==> src/rtl/mcpu_ram_loader.sv <==
// RAM image loader: streams a program image into RAM, then reads every
// word back through the data and instruction ports and reports mismatches.
module mcpu_ram_loader #(
    parameter int WORD_SIZE  = 8,
    parameter int ADDR_WIDTH = 8,
    parameter int LOAD_LEN   = 1 << ADDR_WIDTH
) (
    input  logic                  clk,
    input  logic                  reset,
    input  logic                  start,
    input  logic                  s_valid,
    input  logic [WORD_SIZE-1:0]  s_data,
    output logic                  s_ready,
    output logic                  we,
    output logic [WORD_SIZE-1:0]  datawr,
    output logic                  re,
    output logic [ADDR_WIDTH-1:0] addr,
    input  logic [WORD_SIZE-1:0]  datard,
    output logic [ADDR_WIDTH-1:0] instraddr,
    input  logic [WORD_SIZE-1:0]  instrrd,
    output logic                  busy,
    output logic                  done,
    output logic                  error,
    output logic [ADDR_WIDTH:0]   err_count,
    output logic [ADDR_WIDTH-1:0] first_err_addr
);

    // state     | meaning
    // IDLE      | waiting for start after reset
    // LOAD_WAIT | s_ready high, waiting for the next image word
    // WRITE     | one-cycle RAM write of the captured word
    // SETTLE    | one quiet cycle between the last write and read-back
    // VERIFY    | one address per cycle read back on both ports
    // DONE      | results held until the next start
    typedef enum logic [2:0] {
        IDLE,
        LOAD_WAIT,
        WRITE,
        SETTLE,
        VERIFY,
        DONE
    } state_t;

    localparam logic [ADDR_WIDTH:0] LAST_IDX = (ADDR_WIDTH+1)'(LOAD_LEN - 1);
    localparam int SH_W = (LOAD_LEN > 1) ? $clog2(LOAD_LEN) : 1;

    state_t                state, next_state;
    logic [ADDR_WIDTH:0]   idx;
    logic [ADDR_WIDTH-1:0] idx_lo;
    logic [SH_W-1:0]       sh_idx;
    logic [WORD_SIZE-1:0]  wr_data;
    logic [WORD_SIZE-1:0]  shadow [2**SH_W];
    logic                  mismatch;

    assign idx_lo   = idx[ADDR_WIDTH-1:0];
    assign sh_idx   = idx[SH_W-1:0];
    assign mismatch = (datard != shadow[sh_idx]) || (instrrd != shadow[sh_idx]);

    always_ff @(posedge clk or posedge reset) begin
        if (reset) state <= IDLE;
        else       state <= next_state;
    end

    always_ff @(posedge clk or posedge reset) begin
        if (reset) begin
            idx            <= '0;
            wr_data        <= '0;
            err_count      <= '0;
            first_err_addr <= '0;
        end else begin
            case (state)
                IDLE, DONE: begin
                    if (start) begin
                        idx            <= '0;
                        err_count      <= '0;
                        first_err_addr <= '0;
                    end
                end
                LOAD_WAIT: if (s_valid) wr_data <= s_data;
                WRITE:     idx <= idx + 1'b1;
                SETTLE:    idx <= '0;
                VERIFY: begin
                    if (mismatch) begin
                        err_count <= err_count + 1'b1;
                        if (err_count == '0) first_err_addr <= idx_lo;
                    end
                    idx <= idx + 1'b1;
                end
                default: ;
            endcase
        end
    end

    // Shadow image has no reset; it is always rewritten before being read.
    always_ff @(posedge clk) begin
        if (state == WRITE) shadow[sh_idx] <= wr_data;
    end

    always_comb begin
        next_state = state;
        s_ready    = 1'b0;
        we         = 1'b0;
        re         = 1'b0;
        datawr     = '0;
        addr       = '0;
        instraddr  = '0;
        busy       = 1'b0;
        done       = 1'b0;
        error      = 1'b0;
        case (state)
            IDLE: if (start) next_state = LOAD_WAIT;
            LOAD_WAIT: begin
                s_ready = 1'b1;
                busy    = 1'b1;
                if (s_valid) next_state = WRITE;
            end
            WRITE: begin
                we         = 1'b1;
                datawr     = wr_data;
                addr       = idx_lo;
                busy       = 1'b1;
                next_state = (idx == LAST_IDX) ? SETTLE : LOAD_WAIT;
            end
            SETTLE: begin
                busy       = 1'b1;
                next_state = VERIFY;
            end
            VERIFY: begin
                re        = 1'b1;
                addr      = idx_lo;
                instraddr = idx_lo;
                busy      = 1'b1;
                if (idx == LAST_IDX) next_state = DONE;
            end
            DONE: begin
                done  = 1'b1;
                error = (err_count != '0);
                if (start) next_state = LOAD_WAIT;
            end
            default: next_state = IDLE;
        endcase
    end

endmodule

==> config.mk <==
export PLATFORM = asap7
export DESIGN_NAME = mcpu_ram_loader
export DESIGN_NICKNAME = d
export VERILOG_FILES = /design/src/rtl/mcpu_ram_loader.sv
export SDC_FILE = /design/constraint.sdc
export NUM_CORES = 2
export LEC_CHECK = 0
export ABC_AREA = 1
export BUFFER_PORTS_ARGS = -buffer_cell BUFx4_ASAP7_75t_R
export CAP_MARGIN = 20
export CORE_MARGIN = 1
export CORE_UTILIZATION = 55
export CORNER = TC
export CTS_CLUSTER_SIZE = 12
export DETAILED_ROUTE_END_ITERATION = 7
export HOLD_SLACK_MARGIN = 12.0
export PLACE_DENSITY = 0.73
export SYNTH_ARGS = -nofsm -noshare
export SYNTH_HDL_FRONTEND = slang
export SYNTH_SLANG_ARGS = --single-unit
export TNS_END_PERCENT = 100
==> constraint.sdc <==
# times in ps, capacitances in fF
create_clock -name clk -period 1160 [get_ports clk]
set_input_delay 174 -clock clk [delete_from_list [all_inputs] [get_ports clk]]
set_output_delay 174 -clock clk [all_outputs]
set_load 10 [all_outputs]
## Yosys cells after proc, flatten, opt, wreduce, memory -nomap -nowiden

Memories as Yosys holds them, arrays and structs flattened.
Cells that the tools add are included.

- Reduce and logical (&&, ||, !) cells: 14
- Muxes and demuxes: 23
- $add $sub $neg: 2
- Equal/unequal tests: 13

Operators with widths:

| cell | count |
|---|---|
| two-way mux 8 bit | 6 |
| case mux 9 bit (3 select lines) | 1 |
| adder 9 x 1 -> 9 bit (second input constant) | 2 |
| two-way mux 9 bit | 2 |
| case mux 9 bit (2 select lines) | 1 |
| inequality test 8 bit | 2 |
| case mux 8 bit (2 select lines) | 1 |
| case mux 3 bit (5 select lines) | 1 |
| == test 9 x 8 -> 1 bit (second input constant) | 1 |
| zero test 9 bit | 1 |
| two-way mux 3 bit | 3 |
| nonzero test 9 bit | 1 |
| inequality test 2 bit (second input constant) | 4 |
| two-way mux 1 bit | 7 |
| == test 3 x 2 -> 1 bit (second input constant) | 2 |
| == test 3 bit (second input constant) | 2 |
| AND reduction 3 bit | 2 |
| AND reduction 2 bit | 2 |
| AND reduction 4 bit | 1 |
| OR reduction 2 bit | 2 |
| OR reduction 4 bit | 1 |
| == test 3 x 1 -> 1 bit (second input constant) | 1 |
| zero test 3 bit | 1 |
| nonzero test 3 bit | 1 |
| other kinds (4) | 4 |

- Flip-flop bits (word level): 37
- Memory bits (writable): 2048
- Word-level logic and storage cells: 58
- Output and inout bits: 47
- Memories kept: 1

Memories:

| name | words | width | rd ports | clocked after memory_dff | write ports | line | text |
|---|---|---|---|---|---|---|---|
| shadow | 256 | 8 | 1 | 0 | 1 | 52 | `logic [WORD_SIZE-1:0] shadow [2**SH_W];` |

## Longest topological paths before layout

An unclocked memory read counts as a cell.

- Depth after elaboration: 5
- Gate-level depth with buffers: 23
- Mapped depth without buffers: 19

## Least setup slack after synthesis

Ideal clock, no wire load.

- Kind: register to register
- Start point: reg idx[0]
- End point: reg first_err_addr[0]
- Data arrival time: 470.4 ps
- Slack: 664.4 ps
- Stages on the path, launching flop included: 23
- Path through: DFFASRHQNx1 BUFx10 BUFx12f BUFx12f BUFx4f NOR2x1 OAI21x1 AOI21x1 NOR2x1 AOI21x1 NOR2x1 AOI21x1 NOR2x1 NAND2x1 NOR2x1 NOR2x1 NAND2x1 NOR2x1 NAND2x1 OAI21x1 BUFx6f OAI21x1 NAND2x1

- Word-level cells in the longest chain between the ends: 5
- Elaborated cells between the ends (all ways): 9
- Classes of those cells: eq/ne: 3; mux: 3; reduce/logical: 2; memory: 1

Ends and longest elaborated chain:

| element | line | text |
|---|---|---|
| start, declared | 48 | `logic [ADDR_WIDTH:0] idx;` |
| start signal, assigned | 80 | `WRITE: idx <= idx + 1'b1;` |
| start signal, assigned | 87 | `idx <= idx + 1'b1;` |
| memory (256 x 8 bit) | -- |  |
| inequality test 8 bit | 57 | `assign mismatch = (datard != shadow[sh_idx]) \|\| (instrrd != shadow[sh_idx]);` |
| logical OR 1 bit | 57 |  |
| inequality test 2 bit (no source line) | -- |  |
| AND reduction 4 bit (no source line) | -- |  |
| end signal, assigned | 85 | `if (err_count == '0) first_err_addr <= idx_lo;` |
| end, declared | 25 | `output logic [ADDR_WIDTH-1:0] first_err_addr` |

Parallel ways exist; a longest one is shown, timed or not. The select of a mux whose other input is x is not followed.
A chain may end at the register's enable or synchronous reset.

## Worst setup path in the final report

- Start point: reg idx[0]
- End point: reg first_err_addr[4]

- Word-level cells in the longest chain between the ends: 5
- Elaborated cells between the ends (all ways): 6
- Classes of those cells: eq/ne: 3; reduce/logical: 2; memory: 1

Ends and longest elaborated chain:

| element | line |
|---|---|
| memory (256 x 8 bit) (*) | -- |
| inequality test 8 bit | 57 |
| logical OR 1 bit (*) | 57 |
| inequality test 2 bit (no source line) (*) | -- |
| AND reduction 4 bit (no source line) (*) | -- |

Mark *: on every way between the ends. The rest lies on a longest branch, timed or not.

==> summary.log <==
INFO  floorplanning  placeableCoreArea=0.00296mm²
INFO  timing         slew_headroom=-32.8%
INFO  worst_setup_path critPathCaptureType=register
INFO  power_and_ir_drop sequential_power_share=26.7%
INFO  timing         time_the_worst_path_needs_with_i_o_delays_and_setup=1015ps
INFO  power_and_ir_drop power.share.combinational=42.6%
INFO  worst_setup_path cp_data_arrival_time=1127ps
INFO  power_and_ir_drop switching_share=40.4%
INFO  timing         setup_tns=0ps
INFO  power_and_ir_drop p_switching=3340µW
INFO  clock_network  cts_max_level=4
INFO  power_and_ir_drop power.clock.fraction=30.7%
INFO  clock_network  post_cts_hold_buffer_count=0
INFO  timing         layout_worst_path_cycle_share=87.5%
INFO  timing         finClkSkew=18.9ps
INFO  timing         holdWs=64.9ps
INFO  worst_setup_path worstSetupStartpointType=register
INFO  clock_network  cts_resized=0
INFO  timing         count_of_final_hold_check_violations=0
INFO  finish         regArea=611µm²
INFO  synthesis      synth-warning-count=1
INFO  synthesis      post_synth_num_cell_types=41
INFO  detailed_routing routedWlPerCell=3.02µm
INFO  finish         area_growth_syn_to_layout=2.95%
INFO  timing         grt_setup_unrepaired=no
INFO  min_path       holdCritPathClass=reg -> reg
INFO  floorplanning  fp.dieArea=0.00319mm²
INFO  global_route   busiest_layer=M2
INFO  detailed_routing via_count=111352
INFO  timing         maxClockFrequency=986MHz
INFO  synthesis      synth_sequential_area_ratio=37.4%
INFO  detailed_routing drc=0
INFO  floorplanning  die_height=56.5µm
INFO  clock_network  clk-insertion-delay-late=138ps
INFO  global_route   maximum_number_of_pins_on_one_net_before_global_route_repair=139
INFO  clock_network  cts_setup_buffers=0
INFO  floorplanning  num_io_pins=75
INFO  status         outcome=complete, but fails checks
INFO  finish         layout_nets=12630
INFO  power_and_ir_drop power_per_cell_area=4910mW/mm²
INFO  finish         final.fill_count=14332
INFO  synthesis      yosys_register_bits=2085
INFO  power_and_ir_drop vdd.ir_drop.worst=4420µV
INFO  timing         setup_viol=0
INFO  clock_network  number_of_clock_buffers_inserted_by_tritoncts=199
INFO  placement      io_buffer_count=74
INFO  placement      dpl.hpwl=24800µm
INFO  global_route   global_route.overflow_total=0
INFO  clock_network  numClockSinks=2085
INFO  finish         layout-drive-gt1-share=17.1%
INFO  global_route   groute.layer.m2.usage=35.3%
INFO  finish         design_area=0.00168mm²
INFO  worst_setup_path crit_type=reg -> reg
INFO  floorplanning  initial_core_util=55.3%
INFO  global_route   first_global_vias=98005
INFO  worst_setup_path worstPathRequired=1272ps
INFO  finish         antenna-diode-count=0
INFO  clock_network  clk_pin_slew=13ps
INFO  clock_network  cts_root_buffer=BUFx16f_ASAP7_75t_R
INFO  detailed_routing wirelength=40000µm
INFO  global_route   grt.total_usage=14.6%
INFO  power_and_ir_drop p_total=8270µW
INFO  detailed_routing drt.antenna.violating_nets=0
INFO  clock_network  clk_path_buf_depth=4
INFO  global_route   grt_first_pass_wirelength=58600µm
INFO  detailed_routing drt_pre_antenna_iters=5
INFO  run            timing.max_cap.violations=0
INFO  status         failed_checks=max-slew violations
INFO  synthesis      synthFlopType=DFFHQNx1_ASAP7_75t_R
INFO  power_and_ir_drop intPower=4930µW
INFO  detailed_routing drt-initial-drc-count=1507
INFO  synthesis      post_synth.cell_area_avg=0.124µm²
INFO  global_route   grt_util_m3=29.3%
INFO  timing         slew_at_the_pin_with_the_worst_max_slew_slack=425ps
INFO  placement      area_of_placed_instances=0.00159mm²
INFO  synthesis      post_synth_instance_area=0.00164mm²
INFO  floorplanning  fp-row-count=201
INFO  worst_setup_path timing.critical_path.fanout_max=96
INFO  power_and_ir_drop leakage_power=1.65µW
INFO  finish         multi_input_area=902µm²
INFO  detailed_routing detail_route.vias_per_cell=8.42
INFO  synthesis      postSynth.asyncResetShare=1.77%
INFO  global_route   global_route.usage.m4=4.09%
INFO  floorplanning  die_width=56.5µm
INFO  clock_network  tritoncts_clock_tree=done
INFO  synthesis      synthesis.instances=13146
INFO  placement      gpl_wtd_cong=0.604
INFO  timing         drv_slew=89
[power by group through the flow]
stage	sequential (µW)	clock, µW	combinational (µW)
after floorplan	2250	0	3020
after global placement	2260	0	3410
after detailed placement	2260	0	3430
after CTS	2210	2540	3440
after global routing	2200	2610	3640
final	2210	2540	3520
[cell families (layout without fill, tap and decap cells)]
| family | Yosys count | in the layout | synth area share [%] |
|---|---|---|---|
| xor gates and xnor gates | 6 | 6 | 0.0589 |
| AOI/OAI and AO/OA | 4182 | 4182 | 27.7 |
| and+or+nand+nor | 5097 | 5097 | 27.4 |
| DFF | 2085 | 2085 | 37.4 |
| buffers and inverters | 1775 | 1214 | 7.44 |
| other | 1 | 37 | 0.00268 |
[state kept, by name (all words and copies together) (netlist names)]
| name | cells |
|---|---|
| state | 3 |
| idx | 9 |
| err_count | 9 |
| shadow | 2048 |
| first_err_addr | 8 |
| wr_data | 8 |
[metal layers]
metal / vias to the layer above / wire (µm)
M7: - / 16
M6: 4 / 6
M2: 62685 / 14800
M5: 8 / 904
M4: 554 / 5250
M3: 7177 / 19000
M1: 40924 / -
[stage by stage]
step	utilization (%)	setup slack (ps)	std cells
final	56.9	145	13226
after global routing	56.9	218	13226
after detailed placement	53.8	310	13000
after CTS	56.8	311	13220
after global placement	53.8	315	12999
after floorplan	-	664	13182
[layout make-up]
| type | count | share of cell area (%) |
|---|---|---|
| multi-input combinational | 9285 | 53.6 |
| sequential | 2085 | 36.3 |
| clock buffer | 215 | 5.17 |
| inverter | 773 | 2.08 |
| timing repair buffer | 221 | 1.60 |
| tap | 605 | 1.05 |
| tie | 37 | 0.0961 |
| clock inverter | 5 | 0.0953 |
[final timing paths]
kind | from | end | slack, ps | depth (start not counted)
setup reg to reg | idx[0] | first_err_addr[4] | 145 | 20
min in group asynchronous | reset | err_count[8] | 85 | 3
max in group asynchronous | reset | wr_data[2] | 1006 | 3
hold / removal | shadow[169][0] | shadow[169][0] | 65 | 2
hold reg to reg | shadow[169][0] | shadow[169][0] | 65 | 2
setup / recovery | idx[0] | first_err_addr[4] | 145 | 20
[worst max-delay path: stages, from the launching register on]
cell                     delay, ps
DFFASRHQNx1_ASAP7_75t_R         58
BUFx3_ASAP7_75t_R               56
BUFx10_ASAP7_75t_R              47
BUFx24_ASAP7_75t_R              52
BUFx10_ASAP7_75t_R              68
NOR2x1_ASAP7_75t_R              72
OAI21x1_ASAP7_75t_R             30
AOI21x1_ASAP7_75t_R             17
NOR2x1_ASAP7_75t_R              18
AOI21x1_ASAP7_75t_R             20
NOR2x1_ASAP7_75t_R              43
AOI21x1_ASAP7_75t_R             21
NOR2x1_ASAP7_75t_R              29
NAND2x1_ASAP7_75t_R             23
XOR2x2_ASAP7_75t_R              39
NOR2x1_ASAP7_75t_R              11
NAND2x1_ASAP7_75t_R             16
NOR2x1_ASAP7_75t_R              17
AOI21x1_ASAP7_75t_R             67
NAND3x1_ASAP7_75t_R             22
NAND2x1_ASAP7_75t_R             17
[cell usage in the layout (no fill, tap or decap), types with 2 or more instances in the layout]
master and instances:
NOR2x1_ASAP7_75t_R 2628, NAND2x1_ASAP7_75t_R 2300, DFFHQNx1_ASAP7_75t_R 2048, OA21x2_ASAP7_75t_R 1601, OAI21x1_ASAP7_75t_R 1179, AOI21x1_ASAP7_75t_R 833
INVx1_ASAP7_75t_R 753, AO21x1_ASAP7_75t_R 476, BUFx24_ASAP7_75t_R 191, BUFx3_ASAP7_75t_R 89, AND2x2_ASAP7_75t_R 75, BUFx4_ASAP7_75t_R 74
AND3x1_ASAP7_75t_R 48, AOI22x1_ASAP7_75t_R 43, OAI22x1_ASAP7_75t_R 40, DFFASRHQNx1_ASAP7_75t_R 37, TIEHIx1_ASAP7_75t_R 37, BUFx6f_ASAP7_75t_R 33
NAND3x1_ASAP7_75t_R 24, BUFx10_ASAP7_75t_R 19, BUFx16f_ASAP7_75t_R 17, BUFx2_ASAP7_75t_R 13, INVx4_ASAP7_75t_R 7, INVx2_ASAP7_75t_R 7
AO32x1_ASAP7_75t_R 7, OR2x2_ASAP7_75t_R 6, NOR2x2_ASAP7_75t_R 5, OR3x1_ASAP7_75t_R 5, XNOR2x2_ASAP7_75t_R 3, INVx3_ASAP7_75t_R 3
XOR2x2_ASAP7_75t_R 3, CKINVDCx16_ASAP7_75t_R 3, AND4x1_ASAP7_75t_R 2, NAND2x2_ASAP7_75t_R 2, INVx8_ASAP7_75t_R 2
[synth_stat cells, types with 75 or more instances]
| cell type | n | share of area (%) |
|---|---|---|
| OA21x2_ASAP7_75t_R | 1601 | 10 |
| INVx1_ASAP7_75t_R | 766 | 2.0 |
| DFFHQNx1_ASAP7_75t_R | 2048 | 37 |
| BUFx2_ASAP7_75t_R | 648 | 2.9 |
| OAI21x1_ASAP7_75t_R | 1179 | 8.4 |
| BUFx3_ASAP7_75t_R | 158 | 0.85 |
| NAND2x1_ASAP7_75t_R | 2300 | 12 |
| AOI21x1_ASAP7_75t_R | 833 | 5.9 |
| AO21x1_ASAP7_75t_R | 476 | 2.5 |
| BUFx6f_ASAP7_75t_R | 92 | 0.82 |
| NOR2x1_ASAP7_75t_R | 2628 | 14 |
| AND2x2_ASAP7_75t_R | 75 | 0.40 |
Note: power is estimated with default switching activity, not from simulation.
